## config.mk

```make
export PLATFORM = asap7
export DESIGN_NAME = bram_port_arbiter
export DESIGN_NICKNAME = d
export VERILOG_FILES = /design/src/rtl/bram_port_arbiter.sv
export SDC_FILE = /design/constraint.sdc
export NUM_CORES = 1
export LEC_CHECK = 0
export ABC_CLOCK_PERIOD_IN_PS = 1320
export BUFFER_PORTS_ARGS = -buffer_cell BUFx2_ASAP7_75t_R
export CORE_MARGIN = 1
export CORE_UTILIZATION = 51
export CORNER = WC
export DETAILED_ROUTE_END_ITERATION = 16
export GPL_ROUTABILITY_DRIVEN = 0
export GPL_TIMING_DRIVEN = 0
export PLACE_DENSITY = 0.85
export SLEW_MARGIN = 20
export SYNTH_ARGS = -nofsm -noshare
export SYNTH_HDL_FRONTEND = slang
export SYNTH_SLANG_ARGS = --single-unit
export TNS_END_PERCENT = 10
```

## constraint.sdc

```tcl
# times in ps, capacitances in fF
create_clock -name clk -period 1320 [get_ports clk]
set_clock_uncertainty 5 [all_clocks]
set_input_delay 66 -clock clk [delete_from_list [all_inputs] [get_ports clk]]
set_output_delay 66 -clock clk [all_outputs]
set_load 5 [all_outputs]
```

## src/rtl/bram_port_arbiter.sv

```systemverilog
// Two-requester arbiter sharing one BRAM port: playback reader (priority) and synth writer,
// with bounded write starvation. Optional contention counter enabled by BRAM_ARB_STATS_EN.
module bram_port_arbiter #(
  parameter int ADDR_W     = 32,
  parameter int DATA_W     = 32,
  parameter int STARVE_MAX = 8,
  parameter int INIT_CYC   = 4
) (
  input  logic                  clk,
  input  logic                  rst,
  input  logic                  rd_req,
  input  logic [ADDR_W-1:0]     rd_addr,
  output logic                  rd_gnt,
  output logic [DATA_W-1:0]     rd_data,
  output logic                  rd_valid,
  input  logic                  wr_req,
  input  logic [ADDR_W-1:0]     wr_addr,
  input  logic [DATA_W-1:0]     wr_data,
  input  logic [DATA_W/8-1:0]   wr_be,
  output logic                  wr_gnt,
  output logic [ADDR_W-1:0]     BRAM_addr,
  output logic [DATA_W-1:0]     BRAM_din,
  output logic                  BRAM_en,
  output logic [DATA_W/8-1:0]   BRAM_we,
  output logic                  BRAM_rst,
  output logic                  BRAM_clk,
  input  logic [DATA_W-1:0]     BRAM_dout,
  output logic [15:0]           conflict_cnt
);

  localparam int BE_W = DATA_W / 8;
  localparam int SW   = $clog2(STARVE_MAX + 1);
  localparam int IW   = (INIT_CYC > 1) ? $clog2(INIT_CYC) : 1;

  typedef enum logic {
    ST_INIT = 1'b0,
    ST_RUN  = 1'b1
  } state_e;

  state_e              state_q, state_d;
  logic [IW-1:0]       init_cnt_q, init_cnt_d;
  logic [SW-1:0]       starve_q, starve_d;
  logic                rd_gnt_c, wr_gnt_c;
  logic                en_q, en_d;
  logic [BE_W-1:0]     we_q, we_d;
  logic [ADDR_W-1:0]   addr_q, addr_d;
  logic [DATA_W-1:0]   din_q, din_d;
  logic [1:0]          rd_pipe_q, rd_pipe_d;
  logic                rd_valid_q, rd_valid_d;
  logic [DATA_W-1:0]   rd_data_q, rd_data_d;

  // NOTE: every signal written here gets a default first, so no path leaves one unassigned (no latches).
  always_comb begin
    state_d    = state_q;
    init_cnt_d = init_cnt_q;
    starve_d   = starve_q;
    rd_gnt_c   = 1'b0;
    wr_gnt_c   = 1'b0;
    en_d       = 1'b0;
    we_d       = '0;
    addr_d     = addr_q;
    din_d      = din_q;

    if (state_q == ST_INIT) begin
      if (init_cnt_q == IW'(INIT_CYC - 1)) begin
        state_d = ST_RUN;
      end else begin
        init_cnt_d = init_cnt_q + IW'(1);
      end
    end else begin
      // Reader wins unless the writer has already lost STARVE_MAX times in a row.
      rd_gnt_c = rd_req && !((starve_q == SW'(STARVE_MAX)) && wr_req);
      wr_gnt_c = wr_req && !rd_gnt_c;

      if (wr_gnt_c || !wr_req) begin
        starve_d = '0;
      end else if (rd_gnt_c) begin
        starve_d = starve_q + SW'(1);
      end

      if (wr_gnt_c) begin
        en_d   = 1'b1;
        we_d   = wr_be;
        addr_d = wr_addr;
        din_d  = wr_data;
      end else if (rd_gnt_c) begin
        en_d   = 1'b1;
        addr_d = rd_addr;
      end
    end

    // Read return: BRAM_en in N+1, BRAM_dout valid in N+2, registered out in N+3.
    rd_pipe_d  = {rd_pipe_q[0], rd_gnt_c};
    rd_valid_d = rd_pipe_q[1];
    rd_data_d  = rd_pipe_q[1] ? BRAM_dout : rd_data_q;
  end

  // NOTE: sequential state uses non-blocking assignments so all registers update together.
  always_ff @(posedge clk or posedge rst) begin
    if (rst) begin
      state_q    <= ST_INIT;
      init_cnt_q <= '0;
      starve_q   <= '0;
      en_q       <= 1'b0;
      we_q       <= '0;
      addr_q     <= '0;
      din_q      <= '0;
      rd_pipe_q  <= '0;
      rd_valid_q <= 1'b0;
      rd_data_q  <= '0;
    end else begin
      state_q    <= state_d;
      init_cnt_q <= init_cnt_d;
      starve_q   <= starve_d;
      en_q       <= en_d;
      we_q       <= we_d;
      addr_q     <= addr_d;
      din_q      <= din_d;
      rd_pipe_q  <= rd_pipe_d;
      rd_valid_q <= rd_valid_d;
      rd_data_q  <= rd_data_d;
    end
  end

  assign rd_gnt    = rd_gnt_c;
  assign wr_gnt    = wr_gnt_c;
  assign rd_valid  = rd_valid_q;
  assign rd_data   = rd_data_q;
  assign BRAM_en   = en_q;
  assign BRAM_we   = we_q;
  assign BRAM_addr = addr_q;
  assign BRAM_din  = din_q;
  assign BRAM_rst  = (state_q == ST_INIT);
  assign BRAM_clk  = clk;

`ifdef BRAM_ARB_STATS_EN
  logic [15:0] conflict_q;

  always_ff @(posedge clk or posedge rst) begin
    if (rst) begin
      conflict_q <= '0;
    end else if ((state_q == ST_RUN) && rd_req && wr_req && (conflict_q != 16'hFFFF)) begin
      conflict_q <= conflict_q + 16'd1;
    end
  end

  assign conflict_cnt = conflict_q;
`else
  assign conflict_cnt = '0;
`endif

endmodule

```

# After elaboration in Yosys (flattened, before gate mapping)
# Index checks and enable logic that the tools add are counted.
# totals
register_bits	111
out_inout_bits	122
elab_cells	42
in_bits	136
# op_classes
bitwise	2
mux	13
n_eq_ne	2
n_reduce_logical	13
addsub	2
# ops
op	n
$mux 32	2
$mux 4	4
$reduce_and 2->1	4
$mux 1	7
$add 4x1->4 const B	1
$eq 4x4->1 const B	1
$reduce_bool 2->1	2
$logic_and 1x1->1	3
$logic_not 1->1	3
$add 2x1->2 const B	1
$eq 2x2->1 const B	1
$not 1->1	2
$logic_or 1x1->1	1

# Depth between registers and ports, before layout
# Gate-level depths: netlist of the first run.
# depth
depth_word	9
depth_mapped	6
depth_no_buf	5

==> results.cfg, run 1 <==
[place]
numPortBuffers = 241
dpl_cell_area_um2 = 101
hpwl_mm = 1.47
dp_cells = 951
post-place-ws_ps = 526

[timing]
setup_violations = 0
drv_slew = 0
fin_tns_setup_ps = 0
slew-limit-headroom = 0.677
worst_pin_slew_ps = 103
hold_violations = 0
hold_ws_ps = 3.70
setup_ws_ps = 444
rsz0062_at_grt = no

[global_routing]
grt_first_pass_wirelength_mm = 3.54
grt.total_usage = 0.142
gr-total-overflow = 0
grt_pass1_vias = 7142
grt_start_max_net_pins = 34

[floorplan]
io_pins = 258
design.core.area_um2 = 143
die_h_um = 14.1
rows = 44
die_w_um = 14.1
start_util = 0.521
die_area_um2 = 199

[status]
status = completed

[worst_setup_path]
cp_num_buf_inv = 4
cp-end-kind = primary output
crit_required_ps = 1249
critPathMaxStageDelay_ps = 41
arrival_ps = 805
critical-path-top-delay-family = buffers and inverters
crit_slowest_cell = BUFx2
cp_max_fo = 2
cp_cell_sequence = BUFx4 > BUFx4 > BUFx2 > BUFx2
path_class = clk -> out
start_kind = clock port

[detailed_routing]
final_antenna_net_count = 0
vias_per_cell = 6.35
drt_first_pass_iters = 4
wirelength_mm = 2.51
drc = 0
num_vias = 7663
first_iter_violations = 215
wire_per_inst_um = 2.08

[power]
total_power_mw = 0.192
p_leak_nw = 1220
vdd_drop_max_v = 0.000606
power_density_nw_per_um2 = 1590

[clocking]
clock_latency_ps = 131
cts_tree = built
clkTransAtPathRegs_ps = 47
cts_setup_buffers = 0

[cells_and_area]
nets = 1250
design_area_um2 = 121
drive_gt1_frac = 0.592
final_cell_mix = BUFx2 (514), INVx1 (142), DFFASRHQNx1 (111), TIEHIx1 (111), AND2x2 (39)
syn_to_final_growth_pct = 61.6
n_fill_cell = 477
layout.cells.most_common = BUFx2
utilization = 0.843
diodes = 0
stdcell_count = 1207

[synthesis]
ys_warn_count = 1
synthDistinctLibCells = 27
yosys-top-cells-area = DFFASRHQNx1 (56%), INVx1 (8.4%), OA222x2 (7.5%), OA211x2 (5.2%), AOI21x1 (5.0%)
ys_seq_area_frac = 0.564
syn_avg_cell_area_um2 = 0.151
netlist_instances = 494
synth_top_area_frac = 0.564
ys_seq_elements = 111
syn_area_um2 = 74.6
yosys.area.top_type = DFFASRHQNx1

[min_path]
min_path_type = in -> reg

[job]
max_cap_viol_count = 0
-- cell usage after synthesis --
cell,count
BUFx4f,6
DFFASRHQNx1,111
NAND2x1,1
TIEHIx1,1
INVx3,1
OR3x2,1
XNOR2x2,1
AOI21x1,32
OR5x1,1
INVx1,143
TIELOx1,1
OAI21x1,3
AO21x1,36
AND3x1,1
BUFx2,34
OA222x2,32
INVx2,2
AND2x2,39
AND5x2,1
BUFx6f,4
OA21x2,2
AND4x1,2
BUFx12f,2
BUFx3,2
OR3x1,1
OR2x2,1
OA211x2,33
-- flip-flops by register name, indices dropped and copies added, names as in the netlist --
signal,flops
rd_pipe_q,2
BRAM_en,1
rd_valid,1
BRAM_addr,32
init_cnt_q,2
starve_q,4
BRAM_din,32
rd_data,32
state_q,1
BRAM_we,4
-- path summary, 6_finish.rpt --
path / slack, ps / endpoint / from / cells after the start
worst max-delay path: 444 / BRAM_clk / clk / 4
worst min-delay path: 4 / BRAM_din[21] / wr_data[21] / 5
worst max register to register: 891 / BRAM_addr[18] / state_q / 7
worst min register to register: 65 / rd_pipe_q[1] / rd_pipe_q[0] / 1
max in group asynchronous: 1202 / starve_q[0] / rst / 6
min in group asynchronous: 13 / rd_data[24] / rst / 5
-- worst register-to-register path, stage delays in order, from the launching register on --
cell and delay (ps):
DFFASRHQNx1 114, BUFx6f 46, INVx3 17, BUFx4f 35, OA21x2 51, BUFx3 50
OA222x2 57, BUFx2 29
-- cell families after synthesis --
| family | share of synthesized area |
|---|---|
| XOR/XNOR | 0.00215 |
| flip-flops | 0.564 |
| other | 0.00117 |
| buffers and inverters | 0.146 |
| AND/OR/NAND/NOR | 0.0600 |
| AO/OA/AOI/OAI | 0.226 |
-- per-layer routing --
metal  wire [um]  track usage  vias to the layer above
M1             -            -                     2682
M2           667        0.270                     3924
M3          1310        0.315                      853
M4           341       0.0461                      204
M5           184       0.0629                        0
M6             0            0                        0
M7             0            0                        -
-- what timing repair did --
action,in CTS,in global routing
gates resized for setup,0,0
endpoints found under the setup margin,0,0
endpoints found under the hold margin,178,42
hold buffers,195,42
-- layout make-up --
type	count	area, um2	share of cell area
flip-flops and latches	111	42.1	0.349
inverters	146	6.49	0.0538
plain buffers	48	4.46	0.0370
multi-input cells	187	21.5	0.179
clock buffers	17	1.82	0.0151
well taps	88	2.57	0.0213
repair buffers	480	35.7	0.296
tie cells	127	5.55	0.0461
clock inverters	3	0.306	0.00254
-- report_power, final --
group	switching (mW)	internal [mW]
clock	0.0284	0.0208
sequential	0.00410	0.0721
combinational	0.0362	0.0291
Note: power is estimated with default switching activity, not from simulation.
==> run 2, diff against run 1 <==
Settings changed: ABC_CLOCK_PERIOD_IN_PS 1320 to 770, CORE_UTILIZATION 51 to 44, PLACE_DENSITY 0.85 to 0.78.
Clock period 1320 ps to 770 ps, I/O delays scaled along.
==> results.cfg, run 2 (synthesis results as in run 1) <==
[status]
status = completed

[min_path]
min_path_type = in -> reg
holdPathStages = 6

[clocking]
clock_latency_ps = 128
cts_tree = built
clkTransAtPathRegs_ps = 45

[cells_and_area]
syn_to_final_growth_pct = 72.8
n_fill_cell = 650
diodes = 0
stdcell_count = 1329
layout.cells.most_common = BUFx2
utilization = 0.784
nets = 1368
drive_gt1_frac = 0.630
final_cell_mix = BUFx2 (632), INVx1 (142), DFFASRHQNx1 (111), TIEHIx1 (111), AND2x2 (39)
register_area_um2 = 42.1
multi_input_area_um2 = 21.5

[detailed_routing]
drc = 0
final_antenna_net_count = 0
wirelength_mm = 2.47
routed-wl-m4_um = 341
drt_first_pass_iters = 4
drt-m2-wl_um = 716
num_vias = 7860
vias_per_cell = 5.91
wire_per_inst_um = 1.86
first_iter_violations = 90
wl_m3_mm = 1.26

[timing]
slew-limit-headroom = 0.471
worst_pin_slew_ps = 169
setup_ws_ps = 198
drv_slew = 0
hold_violations = 0
rsz0062_at_grt = no
fin_tns_setup_ps = 0
setup_violations = 0

[global_routing]
grt_pass1_vias = 6769
gr-total-overflow = 0
grt.total_usage = 0.115
grt_first_pass_wirelength_mm = 3.31
grt_start_max_net_pins = 33

[power]
power_density_nw_per_um2 = 2520
vdd_drop_max_v = 0.00118
p_leak_nw = 1330

[job]
max_cap_viol_count = 0

[worst_setup_path]
critPathMaxStageDelay_ps = 40
path_class = clk -> out
reg2regPathDepth = 6
arrival_ps = 528
cp-end-kind = primary output
crit_required_ps = 727
crit_slowest_cell = BUFx2
cp_max_fo = 2
cp_cell_sequence = BUFx4 > BUFx4 > BUFx2 > BUFx2
start_kind = clock port

[place]
numPortBuffers = 241
hpwl_mm = 1.41
post-place-ws_ps = 278
dp_cells = 957

[floorplan]
design.core.area_um2 = 164
io_pins = 258
die_w_um = 15.0
start_util = 0.454
die_h_um = 15.0
rows = 47
die_area_um2 = 226
run 2: cell types whose count changed in the layout (fill, tap and decap cells not counted):
cell	delta
BUFx2	+118
BUFx10	-1
INVx5	+1
INVx4	+1
BUFx8	-1
INVx6	-2
run 2: per-stage QoR:
step | area [um2] | power, mW | hold slack, ps
after floorplan | 80.1 | 0.199 | 42.3
after global placement | 100 | 0.228 | 62.6
after detailed placement | 101 | 0.229 | 64.1
after CTS | 117 | 0.311 | -62.3
after global routing | 129 | 0.335 | -1.27
final | 129 | 0.325 | 4.09
run 2: critical path, delay by kind of cell:
| family | cells | cell delay [ps] |
|---|---|---|
| buf+inv | 4 | 142 |
run 2: cell type report:
class                   count  area share
well taps                  94      0.0213
tie cells                 127      0.0431
multi-input cells         187       0.167
clock inverters             3     0.00204
plain buffers              48      0.0346
flip-flops and latches    111       0.326
clock buffers              15      0.0112
repair buffers            598       0.344
inverters                 146      0.0503
run 2: power breakdown:
group / internal, mW / switching [mW] / leakage (nW)
Sequential: 0.124 / 0.00649 / 280
Combinational: 0.0568 / 0.0634 / 1020
Clock: 0.0277 / 0.0456 / 27.8
run 2: routing by layer:
metal | vias to the layer above | part of all wire | global-route usage
M1 | 2916 | - | -
M2 | 4042 | 0.29 | 0.233
M3 | 740 | 0.51 | 0.228
M4 | 162 | 0.14 | 0.0515
M5 | 0 | 0.061 | 0.0541
M6 | 0 | 0 | 0
M7 | - | 0 | 0
run 2: timing repair:
action | 4_1_cts | 5_1_grt
endpoints found under the hold margin | 183 | 74
setup buffers | 0 | 0
hold buffers | 196 | 159
resized for setup | 0 | 0
run 2: worst paths after layout:
| path | slack (ps) | end | startpoint |
|---|---|---|---|
| min in group asynchronous | 15 | rd_data[6] | rst |
| worst min register to register | 63 | rd_pipe_q[1] | rd_pipe_q[0] |
| worst max-delay path | 198 | BRAM_clk | clk |
| worst min-delay path | 4 | BRAM_din[12] | wr_data[12] |
| worst max register to register | 344 | BRAM_addr[0] | starve_q[3] |
| max in group asynchronous | 652 | rd_data[9] | rst |
==> run 3, diff against run 2 <==
Settings changed: ABC_CLOCK_PERIOD_IN_PS 770 to 500.
Clock period 770 ps to 500 ps, I/O delays scaled along.
==> results.cfg, run 3 (synthesis results as in run 1) <==
[status]
status = completed

[clocking]
clkTransAtPathRegs_ps = 52
cts_tree = built
clock_latency_ps = 132

[cells_and_area]
utilization = 0.826
diodes = 0
final_cell_mix = BUFx2 (719), INVx1 (141), DFFASRHQNx1 (111), TIEHIx1 (111), AND2x2 (39)
syn_to_final_growth_pct = 82.2
nets = 1458
stdcell_count = 1420
design_area_um2 = 136
drive_gt1_frac = 0.656
layout.cells.most_common = BUFx2

[power]
vdd_drop_max_v = 0.00208
p_leak_nw = 1430
power_density_nw_per_um2 = 3950

[worst_setup_path]
cp_max_fo = 10
arrival_ps = 462
crit_slowest_cell = DFFASRHQNx1
crit_required_ps = 470
start_kind = register
cp_num_buf_inv = 4
cp_cell_sequence = INVx2 > AND5x2 > OR3x2 > BUFx6f > INVx2 > BUFx3
cp-end-kind = primary output
path_class = reg -> out
crit_top_cell = INVx2
critical-path-top-delay-family = flip-flops
critPathMaxStageDelay_ps = 114

[detailed_routing]
routed-wl-m4_um = 421
final_antenna_net_count = 0
drt-m2-wl_um = 785
wirelength_mm = 2.92
vias_per_cell = 6.17
drt_first_pass_iters = 4
num_vias = 8757
first_iter_violations = 212
wire_per_inst_um = 2.06
drc = 0
wl_m3_mm = 1.49

[global_routing]
grt_pass1_vias = 6792
grt_first_pass_wirelength_mm = 3.47
gr-total-overflow = 0
busiest_layer = M2
m3_usage = 0.240
use_m4 = 0.0411
grt_use_m2 = 0.253
grt_start_max_net_pins = 43
grt.total_usage = 0.120

[floorplan]
die_area_um2 = 226
rows = 47
die_h_um = 15.0
start_util = 0.454
die_w_um = 15.0
design.core.area_um2 = 164
io_pins = 258

[place]
hpwl_mm = 1.43
dp_cells = 956
dpl_cell_area_um2 = 101
numPortBuffers = 241

[timing]
worst_pin_slew_ps = 225
drv_slew = 0
slew-limit-headroom = 0.298
timing.fmax_mhz = 2030
period_needed_ps = 492
fin_crit_sh = 0.985
setup_violations = 0
hold_violations = 0

[min_path]
min_path_type = in -> reg

[job]
max_cap_viol_count = 0
## run 3: changes by cell type in the layout (fill, tap and decap cells not counted), moves of 2 or more
cell and change:
BUFx3 +2, BUFx8 +2, BUFx2 +87, INVx4 -2, INVx6 +3, BUFx16f -2
## run 3: area by class of cell
type | count | area [um2]
sequential | 111 | 42.1
tap | 94 | 2.74
tie | 127 | 5.55
buffer | 48 | 4.49
multi-input combinational | 187 | 21.5
clock inverter | 3 | 0.306
timing repair buffer | 688 | 50.8
inverter | 146 | 6.53
fill | 604 | 28.6
clock buffer | 16 | 1.85
## run 3: per-stage QoR
stage | setup TNS (ps) | hold slack, ps | worst slack (ps) | total power, mW
after CTS | 0 | -76.9 | 3.42 | 0.497
after global routing | -4.41 | 0.564 | -4.41 | 0.550
final | 0 | 7.74 | 7.69 | 0.536
after floorplan | 0 | 28.8 | 102 | 0.305
after detailed placement | 0 | 51.2 | 101 | 0.353
after global placement | 0 | 54.9 | 102 | 0.351
## run 3: path summary, 6_finish.rpt
kind / from / slack, ps / endpoint / cells past startpoint
setup reg to reg: starve_q[3] / 30 / BRAM_addr[4] / 9
min in group asynchronous: rst / 8 / rd_data[18] / 6
hold / removal: rd_addr[16] / 8 / BRAM_addr[16] / 5
hold reg to reg: rd_pipe_q[0] / 64 / rd_pipe_q[1] / 1
max in group asynchronous: rst / 375 / BRAM_din[15] / 6
setup / recovery: starve_q[3] / 8 / rd_gnt / 6
## run 3: power by group
group / internal, mW / switching, mW / total, mW
registers: 0.190 / 0.0103 / 0.201
clock network: 0.0573 / 0.0772 / 0.135
logic: 0.0957 / 0.104 / 0.201
## run 3: routing by layer
layer / up-vias / share of wire
M5: 0 / 0.078
M4: 211 / 0.14
M7: - / 0
M6: 0 / 0
M3: 979 / 0.51
M1: 3097 / -
M2: 4470 / 0.27
## run 3: worst min-delay path: cells and delay by family
| family | cells | cell delay (ps) |
|---|---|---|
| AO/OA/AOI/OAI | 1 | 41 |
| buffers and inverters | 4 | 108 |
## run 3: repair_timing
item,CTS,global route
gates cloned,0,0
gates resized for setup,1,3
pin swaps,2,1
endpoints found under the setup margin,2,2
endpoints found under the hold margin,179,105
setup buffers,7,4
hold buffers,199,236
